File: config.mk
export PLATFORM = asap7
export DESIGN_NAME = encrypt_memory
export DESIGN_NICKNAME = d
export VERILOG_FILES = /design/src/rtl/rc4_pkg.sv /design/src/rtl/mem_rd_timer.sv /design/src/rtl/encrypt_memory.sv
export SDC_FILE = /design/constraint.sdc
export NUM_CORES = 1
export LEC_CHECK = 0
export ABC_AREA = 1
export BUFFER_PORTS_ARGS = -buffer_cell BUFx4_ASAP7_75t_R
export CAP_MARGIN = 20
export CORE_AREA = 1 1 20.7 11.1
export CORNER = BC
export CTS_CLUSTER_SIZE = 8
export DETAILED_ROUTE_END_ITERATION = 10
export DIE_AREA = 0 0 21.7 12.1
export PLACE_DENSITY = 0.73
export SYNTH_ARGS = -nofsm -noshare
export SYNTH_HDL_FRONTEND = slang
export SYNTH_SLANG_ARGS = --single-unit
File: constraint.sdc
# times in ps, capacitances in fF
create_clock -name clk -period 210 [get_ports clk]
set_input_delay 21 -clock clk [delete_from_list [all_inputs] [get_ports clk]]
set_output_delay 21 -clock clk [all_outputs]
set_load 10 [all_outputs]
File: src/rtl/rc4_pkg.sv
// Shared RC4 definitions: encryptor state encoding and the printable-character rule
// used by both the encrypt and decrypt memory blocks.
package rc4_pkg;

    localparam logic [7:0] CHAR_LO    = 8'd97;
    localparam logic [7:0] CHAR_HI    = 8'd122;
    localparam logic [7:0] CHAR_SPACE = 8'd32;

    typedef enum logic [3:0] {
        ST_IDLE,
        ST_RD_SI,
        ST_RD_SJ,
        ST_WR_SI,
        ST_WR_SJ,
        ST_RD_F,
        ST_CHECK,
        ST_WR_C,
        ST_NEXT,
        ST_DONE
    } enc_state_e;

    function automatic logic byte_valid(input logic [7:0] b);
        return ((b >= CHAR_LO) && (b <= CHAR_HI)) || (b == CHAR_SPACE);
    endfunction

endpackage

File: src/rtl/mem_rd_timer.sv
// Wait counter for registered-address/registered-output RAMs: strobes last_o on the
// final cycle of a READ_LAT+1 cycle read window.
module mem_rd_timer #(
    parameter int READ_LAT = 2
) (
    input  logic clk,
    input  logic reset,
    input  logic clear_i,
    input  logic enable_i,
    output logic last_o
);

    localparam int CW = (READ_LAT > 0) ? $clog2(READ_LAT + 1) : 1;

    logic [CW-1:0] cnt_q;

    assign last_o = enable_i && (cnt_q == CW'(READ_LAT));

    // Wraps to zero on the strobe so back-to-back read states each get a full window.
    always_ff @(posedge clk or posedge reset) begin
        if (reset) begin
            cnt_q <= '0;
        end else if (clear_i) begin
            cnt_q <= '0;
        end else if (enable_i) begin
            cnt_q <= last_o ? '0 : cnt_q + CW'(1);
        end
    end

endmodule

File: src/rtl/encrypt_memory.sv
// RC4 PRGA encryptor: walks the scheduled S memory to produce keystream bytes and
// writes ciphertext = keystream ^ plaintext, aborting on a non-printable plaintext byte.
module encrypt_memory
    import rc4_pkg::*;
#(
    parameter int MSG_LEN  = 32,
    parameter int READ_LAT = 2
) (
    input  logic       clk,
    input  logic       reset,
    input  logic       start,
    output logic       busy,
    output logic       done,
    output logic       err,
    output logic [7:0] s_addr,
    output logic [7:0] s_wdata,
    output logic       s_wren,
    input  logic [7:0] s_rdata,
    output logic [7:0] p_addr,
    input  logic [7:0] p_rdata,
    output logic [7:0] c_addr,
    output logic [7:0] c_wdata,
    output logic       c_wren
);

    localparam logic [7:0] K_LAST = 8'(MSG_LEN - 1);

    enc_state_e state_q;
    logic [7:0] i_q, j_q, k_q, si_q, sj_q, f_q, p_q;
    logic       busy_q, done_q, err_q, s_wren_q, c_wren_q;
    logic [7:0] s_addr_q, s_wdata_q, p_addr_q, c_addr_q, c_wdata_q;
    logic [7:0] i_d, j_d, f_addr_d, c_wdata_d;
    logic       rd_state, rd_last;

    assign rd_state  = (state_q == ST_RD_SI) || (state_q == ST_RD_SJ) || (state_q == ST_RD_F);
    assign i_d       = i_q + 8'd1;
    assign j_d       = j_q + s_rdata;
    assign f_addr_d  = si_q + sj_q;
    assign c_wdata_d = f_q ^ p_q;

    mem_rd_timer #(.READ_LAT(READ_LAT)) u_rd_timer (
        .clk      (clk),
        .reset    (reset),
        .clear_i  (!rd_state),
        .enable_i (rd_state),
        .last_o   (rd_last)
    );

    assign busy    = busy_q;
    assign done    = done_q;
    assign err     = err_q;
    assign s_addr  = s_addr_q;
    assign s_wdata = s_wdata_q;
    assign s_wren  = s_wren_q;
    assign p_addr  = p_addr_q;
    assign c_addr  = c_addr_q;
    assign c_wdata = c_wdata_q;
    assign c_wren  = c_wren_q;

    // Outputs are registered on the edge entering each state, so every address is
    // stable for the whole read window.
    always_ff @(posedge clk or posedge reset) begin
        if (reset) begin
            state_q   <= ST_IDLE;
            i_q       <= '0;
            j_q       <= '0;
            k_q       <= '0;
            si_q      <= '0;
            sj_q      <= '0;
            f_q       <= '0;
            p_q       <= '0;
            busy_q    <= 1'b0;
            done_q    <= 1'b0;
            err_q     <= 1'b0;
            s_wren_q  <= 1'b0;
            c_wren_q  <= 1'b0;
            s_addr_q  <= '0;
            s_wdata_q <= '0;
            p_addr_q  <= '0;
            c_addr_q  <= '0;
            c_wdata_q <= '0;
        end else begin
            case (state_q)
                ST_IDLE: begin
                    if (start) begin
                        // i is cleared and pre-incremented in one step: first index is 1.
                        i_q      <= 8'd1;
                        j_q      <= '0;
                        k_q      <= '0;
                        err_q    <= 1'b0;
                        busy_q   <= 1'b1;
                        s_addr_q <= 8'd1;
                        state_q  <= ST_RD_SI;
                    end
                end
                ST_RD_SI: begin
                    if (rd_last) begin
                        si_q     <= s_rdata;
                        j_q      <= j_d;
                        s_addr_q <= j_d;
                        state_q  <= ST_RD_SJ;
                    end
                end
                ST_RD_SJ: begin
                    if (rd_last) begin
                        sj_q      <= s_rdata;
                        s_addr_q  <= i_q;
                        s_wdata_q <= s_rdata;
                        s_wren_q  <= 1'b1;
                        state_q   <= ST_WR_SI;
                    end
                end
                ST_WR_SI: begin
                    s_addr_q  <= j_q;
                    s_wdata_q <= si_q;
                    state_q   <= ST_WR_SJ;
                end
                ST_WR_SJ: begin
                    s_wren_q <= 1'b0;
                    s_addr_q <= f_addr_d;
                    p_addr_q <= k_q;
                    state_q  <= ST_RD_F;
                end
                ST_RD_F: begin
                    if (rd_last) begin
                        f_q     <= s_rdata;
                        p_q     <= p_rdata;
                        state_q <= ST_CHECK;
                    end
                end
                ST_CHECK: begin
                    if (byte_valid(p_q)) begin
                        c_addr_q  <= k_q;
                        c_wdata_q <= c_wdata_d;
                        c_wren_q  <= 1'b1;
                        state_q   <= ST_WR_C;
                    end else begin
                        err_q   <= 1'b1;
                        done_q  <= 1'b1;
                        state_q <= ST_DONE;
                    end
                end
                ST_WR_C: begin
                    c_wren_q <= 1'b0;
                    state_q  <= ST_NEXT;
                end
                ST_NEXT: begin
                    if (k_q == K_LAST) begin
                        done_q  <= 1'b1;
                        state_q <= ST_DONE;
                    end else begin
                        k_q      <= k_q + 8'd1;
                        i_q      <= i_d;
                        s_addr_q <= i_d;
                        state_q  <= ST_RD_SI;
                    end
                end
                ST_DONE: begin
                    done_q  <= 1'b0;
                    busy_q  <= 1'b0;
                    state_q <= ST_IDLE;
                end
                default: begin
                    state_q <= ST_IDLE;
                end
            endcase
        end
    end

endmodule

* After elaboration in Yosys (flattened, before gate mapping)
Index checks and enable logic that the tools add are counted.
W data, S select, Z words.
** Word-level totals
- Logic and storage cells :: 108
- Register bits after elaboration :: 107
- Input bits :: 19
** Operators by class
- Bitwise logic cells :: 1
- Add/subtract/negate cells :: 5
- $lt $le $gt $ge :: 2
- Reduce and logical (&&, ||, !) cells :: 29
- Mux-type cells :: 32
- Equal/unequal tests :: 20
** Operators with widths (number)
- $pmux W8 S2 :: 4
- $mux W8 :: 7
- $pmux W8 S6 :: 1
- $pmux W4 S9 :: 1
- $mux W4 :: 6
- $add A8 B1 Y8 const B :: 2
- $add A8 B8 Y8 :: 2
- $eq A4 B3 Y1 const B :: 4
- $reduce_and A2 Y1 :: 8
- $reduce_bool A2 Y1 :: 7
- $reduce_and A3 Y1 :: 4
- $ne A2 B2 Y1 const B :: 5
- $eq A4 B2 Y1 const B :: 2
- $eq A4 B4 Y1 const B :: 2
- $eq A8 B5 Y1 const B :: 1
- $eq A8 B6 Y1 const B :: 1
- $ge A8 B7 Y1 const B :: 1
- $le A8 B7 Y1 const B :: 1
- $pmux W1 S2 :: 4
- $xor A8 B8 Y8 :: 1
- $mux W1 :: 6
- $ne A2 B1 Y1 const B :: 3
- $reduce_bool A6 Y1 :: 1
- $reduce_and A5 Y1 :: 1
- 10 further kinds :: 14

* Longest topological paths before layout
Gate-level depths: netlist of the first run.
- Word-level depth :: 6
- Mapped depth :: 11
- Gate-level depth less buffers :: 11

* Cells and area by module
From an unflattened synthesis of the first run, not the netlist that was laid out.
** Unflattened totals
- Cells, all modules :: 710
- Area total of the unflattened synthesis :: 94.857 sq um
** By module, submodules not included
- encrypt_memory :: area an instance 92.758 sq um, cells each 693, sequential area each 39.803 sq um, times used 1
- mem_rd_timer :: area an instance 2.100 sq um, cells each 17, sequential area each 0.758 sq um, times used 1

* Least setup slack after synthesis of the first run
Ideal clock, no wire load.
- Path type :: reg-to-reg
- From :: reg state_q[3]
- To :: reg p_q[2]
- Stages on the path, launching flop included :: 12
- Setup time :: 15.1 ps
- Arrival time :: 225.6 ps
- Setup slack :: -30.8 ps
- Path buffers :: 2
- Path through :: DFFASRHQNx1 AND2x2 AND3x1 BUFx3 NOR2x2 NAND2x2 NAND2x1 NOR2x2 NAND2x2 BUFx6f NOR2x1 AOI21x1
** Between the ends
- Longest elaborated chain between the ends :: 5
- Elaborated cells between the ends (all ways) :: 7
- Classes of those cells :: 3 x eq/ne; 4 x reduce/logical
** Ends and longest elaborated chain
- from (decl) :: RTL line encrypt_memory.sv:28 : enc_state_e state_q;
- from (signal assigned) :: RTL line encrypt_memory.sv:64 : state_q <= ST_IDLE;
- from (signal assigned) :: RTL line encrypt_memory.sv:93 : state_q <= ST_RD_SI;
- from (signal assigned) :: RTL line encrypt_memory.sv:101 : state_q <= ST_RD_SJ;
- $eq A4 B1 Y1 / $eq A4 B2 Y1 (equally long branches) :: RTL line encrypt_memory.sv:35 : assign rd_state = (state_q == ST_RD_SI) || (state_q == ST_RD_SJ) || (state_q == ST_RD_F);
- $logic_or A1 B1 Y1 (2 in a row) :: RTL line encrypt_memory.sv:35
- $logic_and A1 B1 Y1 :: RTL line mem_rd_timer.sv:17 : assign last_o = enable_i && (cnt_q == CW'(READ_LAT));
- $reduce_and A2 Y1 (no source line) (*)
- to (signal assigned) :: RTL line encrypt_memory.sv:127 : p_q <= p_rdata;
- to (decl) :: RTL line encrypt_memory.sv:29 : logic [7:0] i_q, j_q, k_q, si_q, sj_q, f_q, p_q;
Every way passes the cells marked *; elsewhere a longest branch is shown, timed or not.
A chain may end at the register's enable or synchronous reset.

* Final worst setup path of the first run
- From :: reg state_q[1]
- To :: reg s_addr_q[3], in the netlist s_addr[3]
** Between the ends
- Longest elaborated chain between the ends :: 6
- Elaborated cells between the ends (all ways) :: 17
- Classes of those cells :: 10 x eq/ne; 1 x mux; 6 x reduce/logical
** Ends and longest elaborated chain
- $eq A4 B1 Y1 / $eq A4 B2 Y1 (equally long branches) :: RTL line encrypt_memory.sv:35, encrypt_memory.sv:83
- $logic_or A1 B1 Y1 (2 in a row) :: RTL line encrypt_memory.sv:35
- $logic_and A1 B1 Y1 :: RTL line mem_rd_timer.sv:17
- $ne A2 B1 Y1 (no source line)
- $reduce_and A5 Y1 (no source line)
- to (signal assigned) :: RTL line encrypt_memory.sv:100 : s_addr_q <= j_d;
- to (signal assigned) :: RTL line encrypt_memory.sv:107 : s_addr_q <= i_q;
- to (signal assigned) :: RTL line encrypt_memory.sv:114 : s_addr_q <= j_q;
- to (decl) :: RTL line encrypt_memory.sv:31 : logic [7:0] s_addr_q, s_wdata_q, p_addr_q, c_addr_q, c_wdata_q;
Several ways; a longest one is shown, not always the timed one.

==> reports/results.tsv, run 1 <==
metric	value	unit
status	complete, but fails checks	
failing checks	setup timing	
Max Cap Violations	0	
clk root buf	BUFx4	
Overall Power	0.005220	W
power density of the placed cells	41530	nW/um^2
Layout Cells excl Fill	1092	
CTS clk-pin slew, worst paths	23	ps
Final Hold Fails	0	
commonest cells after routing, fill and taps aside	INVx1, DFFASRHQNx1, TIEHIx1, BUFx3, NOR2x1	
CTS H-tree depth	3	
die height	12.10	um
Netlist cell types	34	
dpl cells	1020	
Period minus WS final	219.6	ps
WP data required	248	ps
maximum vdd drop	13.03	mV
total track usage	10.02	%
final hold slack	3.790	ps
Internal	0.002785	W
RSZ-0062 raised after global routing	yes	
initial detailed-routing violation count	162	
sequential power share	23.8	%
Placement Rows	37	
area of the core	196.4	sq um
drt drc	0	
fmax	4554	MHz
Final Slew Violations	0	
Syn Inst Count	702	
grt ovf	0	
clk sinks	107	
final WL	2107	um
Placer Congestion	0.6063	
Post-Route Skew	4.030	ps
Sw Share	46.65	%
largest net degree at the start of global routing	28	
Pre-Repair DR Iteration Count	4	
Avg Vias per Cell	6.697	
final worst slack	-9.568	ps
sequential share of the synthesized area	42.36	%
final period utilization	104.6	%
latest clock arrival within the worst-skew pair	53	ps
DRT antenna net count	0	
n_diodes	0	
Die ar.	262.6	sq um
slew of the pin with the lowest slew margin	110.6	ps
Psw	0.002435	W
IO Port Bufs	63	
synthesized flop and latch total	107	
CTS tree	built	
share of post-route cells with drive strength above 1	33.01	%
Syn-to-layout area delta	31.28	%
wire per inst	1.929	um
endpoints failing setup	39	
Critical Path End Type	register	
Initial Util	48.76	%
syn_area_per_cell	0.1364	sq um
first-pass GRT wire length	3347	um
Setup Crit Path Kind	register to register	
I/O pin count	64	
Leakage	73.32	nW
Slew Limit Headroom	65.43	%
fin util	64.01	%
critical path arrival	258	ps
vias in the first global route	6572	
Nets	1034	
worst hold path type	primary input to register	
Worst Path Max Fanout	8	
setup_tns	-186.8	ps
Inserted Clock Buffers	9	
Critical Path Source Type	register	
DR vias	7313	
Horiz. Die Dim	21.70	um
post-synth design cell area	95.75	sq um
Detail Placement HPWL	1622	um
clk buf depth	2	
Clock Power Share	8.2	%
combinational power share	68.0	%
YS warnings	1	
worst max-delay path, stage by stage (launching register included):
cell and delay [ps]:
DFFASRHQNx1 49, INVx2 15, BUFx6f 15, AND3x4 23, NAND2x2 10, NAND2x2 11, NOR2x1 11, AOI21x1 12
BUFx6f 19, BUFx12f 17, OAI21x1 13, OAI21x1 7
kinds of logic (layout without fill, tap and decap cells):
family | Yosys count | in the layout | synth area share (%)
DFF | 107 | 107 | 42.36
xor gates and xnor gates | 29 | 29 | 4.858
AOI/OAI and AO/OA | 186 | 186 | 20.88
buffers and inverters | 137 | 345 | 7.325
adders and majority gates | 6 | 6 | 0.9746
other | 1 | 107 | 0.04568
and+or+nand+nor | 236 | 238 | 23.56
power by group through the flow:
stage	sequential, W	clock (W)	combinational (W)
2_1_floorplan	0.00127	0	0.00241
3_3_place_gp	0.00126	0	0.00317
3_5_place_dp	0.00126	0	0.00319
4_1_cts	0.00124	0.000431	0.00343
5_1_grt	0.00126	0.000454	0.00369
6_report	0.00124	0.000427	0.00355
path summary, 6_finish.rpt:
path                             from         to  slack (ps)  depth (start not counted)
hold reg to reg                k_q[2]  c_addr[2]          37                          1
min in group asynchronous       reset     i_q[0]           6                          3
max in group asynchronous       reset     f_q[3]         139                          4
setup reg to reg           state_q[1]  s_addr[3]         -10                         11
setup / recovery           state_q[1]  s_addr[3]         -10                         11
hold / removal             s_rdata[6]    si_q[6]           4                          3
cells in the mapped netlist:
master | count | share of area (%)
INVx1 | 111 | 5.1
DFFASRHQNx1 | 107 | 42
NOR2x1 | 84 | 7.7
NAND2x1 | 70 | 6.4
AO21x1 | 64 | 5.8
OAI21x1 | 59 | 7.2
AOI21x1 | 39 | 4.8
AND3x1 | 28 | 2.6
NAND3x1 | 15 | 2.5
XNOR2x2 | 15 | 2.5
XOR2x2 | 14 | 2.3
AND2x2 | 13 | 1.2
BUFx2 | 12 | 0.91
OA21x2 | 9 | 0.96
INVx2 | 6 | 0.37
OR2x2 | 6 | 0.55
NAND2x2 | 5 | 0.76
OAI22x1 | 5 | 0.76
AO32x1 | 4 | 0.49
AOI22x1 | 4 | 0.61
BUFx6f | 4 | 0.61
MAJx2 | 4 | 0.55
AND2x4 | 3 | 0.46
AND4x1 | 3 | 0.32
BUFx3 | 3 | 0.27
NOR2x2 | 3 | 0.46
AO22x1 | 2 | 0.27
FAx1 | 2 | 0.43
OR3x1 | 2 | 0.18
OR4x1 | 2 | 0.21
INVx4 | 1 | 0.091
NOR3x1 | 1 | 0.17
OR5x1 | 1 | 0.12
TIEHIx1 | 1 | 0.046
per-layer routing:
metal | up-vias | wire [um] | global-route usage (%)
M7 | - | 0 | 0
M6 | 0 | 0 | 0
M5 | 0 | 41 | 1.892
M4 | 60 | 283 | 4.010
M3 | 519 | 868 | 16.79
M2 | 3982 | 913 | 26.96
M1 | 2752 | - | -
layout make-up:
cell class              count  area, sq um
fillers                  1060        70.67
multi-input cells         459        49.76
flip-flops and latches    107        40.56
repair buffers            211        21.33
inverters                 118        5.526
tie cells                 107        4.680
well taps                  74        2.158
clock buffers              13        1.414
clock inverters             3       0.2624
flip-flops by register name, indices dropped and copies added (netlist names):
register,cells
busy,1
c_addr,8
c_wdata,8
c_wren,1
done,1
err,1
f_q,8
i_q,8
j_q,8
k_q,8
p_addr,8
p_q,8
s_addr,8
s_wdata,8
s_wren,1
si_q,8
sj_q,8
state_q,4
u_rd_timer.cnt_q,2
per-stage QoR:
step / setup slack (ps) / instance area [sq um]
finish: -9.568 / 125.7
global route: -14.41 / 125.7
CTS: -5.281 / 123.5
detailed placement: -16.35 / 116.9
global placement: -12.59 / 116.9
floorplan: -24.97 / 100.9
timing repair:
item | in CTS | in global routing
setup buffers | 12 | 8
endpoints found under the hold margin | 47 | 1
hold buffers | 31 | 1
setup endpoints to repair | 48 | 71
cloned | 2 | 3
resized for setup | 27 | 27
pin swaps | 14 | 21
Note: power is estimated with default switching activity, not from simulation.
==> run 2: changes to the inputs <==
Settings changed: MAX_ROUTING_LAYER set to M5.
==> run 2 against run 1 <==
Compared with the run above:
- global-route usage grew 2.7 points
- maximum frequency grew 0.96%
- clock power grew 8.2%
- sequential power is essentially flat
- worst hold slack lost 1.6 ps
- the run still ends with setup timing unresolved
- first-iteration DRC count shrank 19%
==> reports/results.tsv, run 2 (synthesis results as in run 1) <==
metric	value	unit	change
status	complete, but fails checks		unchanged
failing checks	setup timing		unchanged
Die ar.	262.6	sq um	unchanged
Worst Path Max Fanout	7		was 8
first-pass GRT wire length	3283	um	was 3347 um
power density of the placed cells	41130	nW/um^2	was 41530 nW/um^2
Inserted Clock Buffers	9		unchanged
fmax	4598	MHz	was 4554 MHz
clk sinks	107		unchanged
Leakage	72.93	nW	was 73.32 nW
I/O pin count	64		unchanged
CTS tree	built		unchanged
setup_tns	-124.9	ps	was -186.8 ps
Syn-to-layout area delta	31.06	%	was 31.28%
final WL	2079	um	was 2107 um
final worst slack	-7.481	ps	was -9.568 ps
Period minus WS final	217.5	ps	was 219.6 ps
Slew Limit Headroom	66.27	%	was 65.43%
Post-Route Skew	4.680	ps	was 4.030 ps
Horiz. Die Dim	21.70	um	unchanged
CTS clk-pin slew, worst paths	24	ps	was 23 ps
Final Hold Fails	0		unchanged
area of the core	196.4	sq um	unchanged
n_diodes	0		unchanged
Top Usage Layer GRT	M2		unchanged
critical path arrival	256	ps	was 258 ps
slew of the pin with the lowest slew margin	107.9	ps	was 110.6 ps
Critical Path Source Type	register		unchanged
post-route cell area	125.5	sq um	was 125.7 sq um
maximum vdd drop	16.09	mV	was 13.03 mV
RSZ-0062 raised after global routing	yes		unchanged
Final Slew Violations	0		unchanged
Initial Util	48.76	%	unchanged
Avg Vias per Cell	6.548		was 6.697
IO Port Bufs	63		unchanged
clk buf depth	2		unchanged
Placement Rows	37		unchanged
drt drc	0		unchanged
CTS H-tree depth	3		unchanged
grt ovf	0		unchanged
wire per inst	1.900	um	was 1.929 um
M3 layer usage reported by global route	16.28	%	was 16.79%
largest net degree at the start of global routing	28		unchanged
share of post-route cells with drive strength above 1	33.24	%	was 33.01%
GRT M4 Usage	3.703	%	was 4.010%
Pre-Repair DR Iteration Count	3		was 4
worst hold path type	primary input to register		unchanged
vias in the first global route	6502		was 6572
commonest cells after routing, fill and taps aside	DFFASRHQNx1, TIEHIx1, INVx1, BUFx3, NOR2x1		was INVx1, DFFASRHQNx1, TIEHIx1, BUFx3, NOR2x1
Setup Crit Path Kind	register to register		unchanged
Detail Placement HPWL	1626	um	was 1622 um
endpoints failing setup	33		was 39
Placer Congestion	0.6576		was 0.6063
DRT antenna net count	0		unchanged
WP data required	248	ps	about the same
clk root buf	BUFx4		unchanged
Critical Path End Type	register		unchanged
latest clock arrival within the worst-skew pair	52	ps	was 53 ps
final period utilization	103.6	%	was 104.6%
Max Cap Violations	0		unchanged
M2 usage	26.45	%	was 26.96%
R2R depth	11		unchanged
dpl cell area	117.2	sq um	was 116.9 sq um
Hold Crit Depth	3		unchanged
DR vias	7163		was 7313
total track usage	12.72	%	was 10.02%
initial detailed-routing violation count	131		was 162
Nets	1036		was 1034
die height	12.10	um	unchanged
Overall Power	0.005161	W	was 0.005220 W
-- run 2: what timing repair did --
item                       in CTS  in global routing
gates cloned                    2                  1
hold endpoints to repair       45                  3
hold buffers                   26                  3
setup endpoints to repair      50                 60
setup buffers                  11                 14
resized for setup              16                 25
pin swaps                      10                 24
-- run 2: routing by layer --
layer  vias to the layer above  wire length (um)  part of all wire [%]
M1                        2756                 -                     -
M2                        3925               908                    44
M3                         430               872                    42
M4                          52               250                    12
M5                           0                48                   2.3
M6                           0                 0                     0
M7                           -                 0                     0
-- run 2: path summary, 6_finish.rpt --
kind	from	end	slack, ps
max in group asynchronous	reset	f_q[5]	140
worst min register to register	err	err	38
worst max register to register	state_q[2]	sj_q[5]	-7
worst max-delay path	state_q[2]	sj_q[5]	-7
worst min-delay path	s_rdata[4]	si_q[4]	2
min in group asynchronous	reset	k_q[6]	6
-- run 2: worst max-delay path, cell delays in order (launching register included) --
cell and delay, ps:
DFFASRHQNx1 46, BUFx3 18, BUFx6f 13, NOR2x2 12, NAND2x2 15, NAND2x2 9
NAND2x2 11, NOR2x2 22, BUFx6f 20, NAND2x2 15, NAND2x1 12, OAI21x1 7
-- run 2: power breakdown --
| group | internal (W) | leakage, nW | switching, W | total [W] |
|---|---|---|---|---|
| sequential | 0.00103 | 11.7 | 0.000214 | 0.00124 |
| clock | 0.000192 | 1.49 | 0.000270 | 0.000462 |
| combinational | 0.00152 | 59.8 | 0.00194 | 0.00346 |
-- run 2: metrics by stage --
step,hold WS (ps),worst slack [ps],instances,util [%]
global placement,37.87,-13.68,1022,59.67
finish,2.148,-7.481,1094,63.91
global route,0.2421,-13.11,1094,63.91
CTS,0.08629,-5.920,1077,62.42
floorplan,22.49,-24.97,808,-
detailed placement,38.07,-18.29,1022,59.67
-- run 2: cell type report --
cell class,count,area (sq um)
fillers,1056,70.87
multi-input cells,459,49.79
flip-flops and latches,107,40.56
repair buffers,213,20.94
inverters,118,5.497
tie cells,107,4.680
well taps,74,2.158
clock buffers,12,1.502
clock inverters,4,0.3645
==> run 3: changes to the inputs <==
Settings changed: CTS_BUF_LIST set to BUFx4_ASAP7_75t_R BUFx8_ASAP7_75t_R BUFx16f_ASAP7_75t_R.
==> run 3 against run 2 <==
Compared with the run above:
- the run still ends with setup timing unresolved
- utilization shrank 0.19 points
- clock-buffer cell count shrank 1
- first-iteration DRC count rose by 0.76%
- sequential power hardly changed
- die area is the same
- critical path depth stayed put
- critical path type unchanged
==> reports/results.tsv, run 3 (synthesis results as in run 1) <==
metric	value	unit	change
status	complete, but fails checks		unchanged
failing checks	setup timing		unchanged
RSZ-0062 raised after global routing	yes		unchanged
final hold slack	3.413	ps	was 2.148 ps
crit-path max cell delay	46	ps	about the same
CTS tree	built		unchanged
grt ovf	0		unchanged
Detail Placement HPWL	1626	um	unchanged
worst hold path type	primary input to register		unchanged
Setup Crit Path Kind	register to register		unchanged
Hold Crit Depth	3		unchanged
R2R Setup Slk	-8	ps	was -7 ps
latest clock arrival within the worst-skew pair	51	ps	was 52 ps
commonest cells after routing, fill and taps aside	INVx1, DFFASRHQNx1, TIEHIx1, BUFx3, NOR2x1		was DFFASRHQNx1, TIEHIx1, INVx1, BUFx3, NOR2x1
Worst Path Max Fanout	7		unchanged
Buffers & Inverters on Critical Path	4		was 3
wire per inst	1.895	um	was 1.900 um
total track usage	12.68	%	was 12.72%
Clock Power Share	8.4	%	was 8.9%
CTS clk-pin slew, worst paths	23	ps	was 24 ps
Placement Rows	37		unchanged
drt drc	0		unchanged
Overall Power	0.005145	W	was 0.005161 W
Max Cap Violations	0		unchanged
share of post-route cells with drive strength above 1	32.84	%	was 33.24%
Inserted Clock Buffers	9		unchanged
initial detailed-routing violation count	132		was 131
first-pass GRT wire length	3276	um	was 3283 um
final period utilization	103.9	%	was 103.6%
endpoints failing setup	38		was 33
Final Slew Violations	0		unchanged
clk sinks	107		unchanged
Critical Path Source Type	register		unchanged
Initial Util	48.76	%	unchanged
Die ar.	262.6	sq um	unchanged
critical path cell sequence	BUFx3, BUFx3, AND3x2, NAND2x2, NAND2x2, NOR2x1, AOI21x1, BUFx6f, BUFx6f, NOR2x1, AOI21x1		was BUFx3, BUFx6f, NOR2x2, NAND2x2, NAND2x2, NAND2x2, NOR2x2, BUFx6f, NAND2x2, NAND2x1, OAI21x1
Pre-Repair DR Iteration Count	3		unchanged
critical path arrival	256	ps	about the same
CP startpoint	state_q[3]		was state_q[2]
DR vias	7186		was 7163
# fillers	1066		was 1056
final WL	2073	um	was 2079 um
area of the core	196.4	sq um	unchanged
vias in the first global route	6489		was 6502
min-delay src	s_rdata[7]		was s_rdata[4]
I/O pin count	64		unchanged
Sequential Area	40.56	sq um	unchanged
DRT antenna net count	0		unchanged
Avg Vias per Cell	6.569		was 6.548
multi-input logic area	49.50	sq um	was 49.79 sq um
Placer Congestion	0.6576		unchanged
end of the worst hold path	si_q[7]		was si_q[4]
WP data required	248	ps	about the same
maximum vdd drop	14.50	mV	was 16.09 mV
CTS H-tree depth	3		unchanged
Critical Path Slowest Stage Cell	DFFASRHQNx1		unchanged
Leakage	72.53	nW	was 72.93 nW
Horiz. Die Dim	21.70	um	unchanged
Final Hold Fails	0		unchanged
Internal	0.002729	W	was 0.002741 W
n_diodes	0		unchanged
Post-Route Skew	4.672	ps	was 4.680 ps
Critical Path End Type	register		unchanged
FF-to-FF Start	state_q[3]		was state_q[2]
combinational power share	67.5	%	was 67.0%
CP top delay family	simple AND/OR/NAND/NOR gates		unchanged
power density of the placed cells	41120	nW/um^2	was 41130 nW/um^2
clk root buf	BUFx4		unchanged
R2R depth	11		unchanged
Psw	0.002417	W	was 0.002420 W
R2R Path End	s_addr[4]		was sj_q[5]
Syn-to-layout area delta	30.67	%	was 31.06%
fmax	4583	MHz	was 4598 MHz
Period minus WS final	218.2	ps	was 217.5 ps
slew of the pin with the lowest slew margin	107.9	ps	about the same
clk buf depth	2		unchanged
largest net degree at the start of global routing	28		unchanged
IO Port Bufs	63		unchanged
Slew Limit Headroom	66.28	%	was 66.27%
final worst slack	-8.195	ps	was -7.481 ps
sequential power share	24.1	%	was 24.0%
Nets	1036		unchanged
die height	12.10	um	unchanged
Sw Share	46.97	%	was 46.88%
-- run 3: changes by cell type in the layout (fill, tap and decap cells not counted), sizes merged --
cell,change
INV,+1
BUF,-1
-- run 3: what timing repair did --
| action | 4_1_cts | 5_1_grt |
|---|---|---|
| setup endpoints to repair | 50 | 61 |
| hold endpoints to repair | 45 | 3 |
| cloned | 2 | 2 |
| setup buffers | 11 | 12 |
| hold buffers | 26 | 3 |
| resized for setup | 15 | 21 |
| pin swaps | 10 | 19 |
-- run 3: how the worst max path moves through the flow --
stage,slack (ps),to,depth (start not counted)
6_report,-8,s_addr[4],11
5_1_grt,-15,p_q[4],10
4_1_cts,-6,s_wdata[6],11
3_5_place_dp,-18,p_q[3],9
3_3_place_gp,-14,p_q[1],9
2_1_floorplan,-25,p_q[2],11
-- run 3: stage by stage --
step                      util [%]  instances  setup TNS, ps  setup slack, ps  cell area (sq um)
after global placement       59.67       1022         -318.3           -13.68              117.2
final                        63.71       1094         -178.2           -8.195              125.1
after detailed placement     59.67       1022         -448.5           -18.29              117.2
after CTS                    62.33       1077         -126.2           -5.839              122.4
after floorplan                  -        808         -785.1           -24.97              100.9
after global routing         63.71       1094         -419.1           -14.91              125.1
-- run 3: layout make-up --
type | instances | area share, %
clock inverters | 5 | 0.3380
clock buffers | 11 | 1.014
tie cells | 107 | 3.741
flip-flops and latches | 107 | 32.42
inverters | 118 | 4.370
well taps | 74 | 1.725
multi-input cells | 459 | 39.56
repair buffers | 213 | 16.83
-- run 3: power groups by stage --
stage | Clock, W | Sequential [W] | Combinational [W]
finish | 0.000431 | 0.00124 | 0.00347
global route | 0.000455 | 0.00126 | 0.00361
CTS | 0.000433 | 0.00124 | 0.00333
detailed placement | 0 | 0.00126 | 0.00319
global placement | 0 | 0.00126 | 0.00317
floorplan | 0 | 0.00127 | 0.00241
-- run 3: worst min-delay path, stage by stage --
cell    delay, ps
BUFx2          10
BUFx4          19
AO21x1         17
-- run 3: layer usage --
layer / wire [um] / up-vias / track usage, %
M1: - / 2756 / -
M2: 910 / 3955 / 26.46
M3: 868 / 424 / 16.21
M4: 246 / 51 / 3.615
M5: 48 / 0 / 1.892
M6: 0 / 0 / -
M7: 0 / - / -
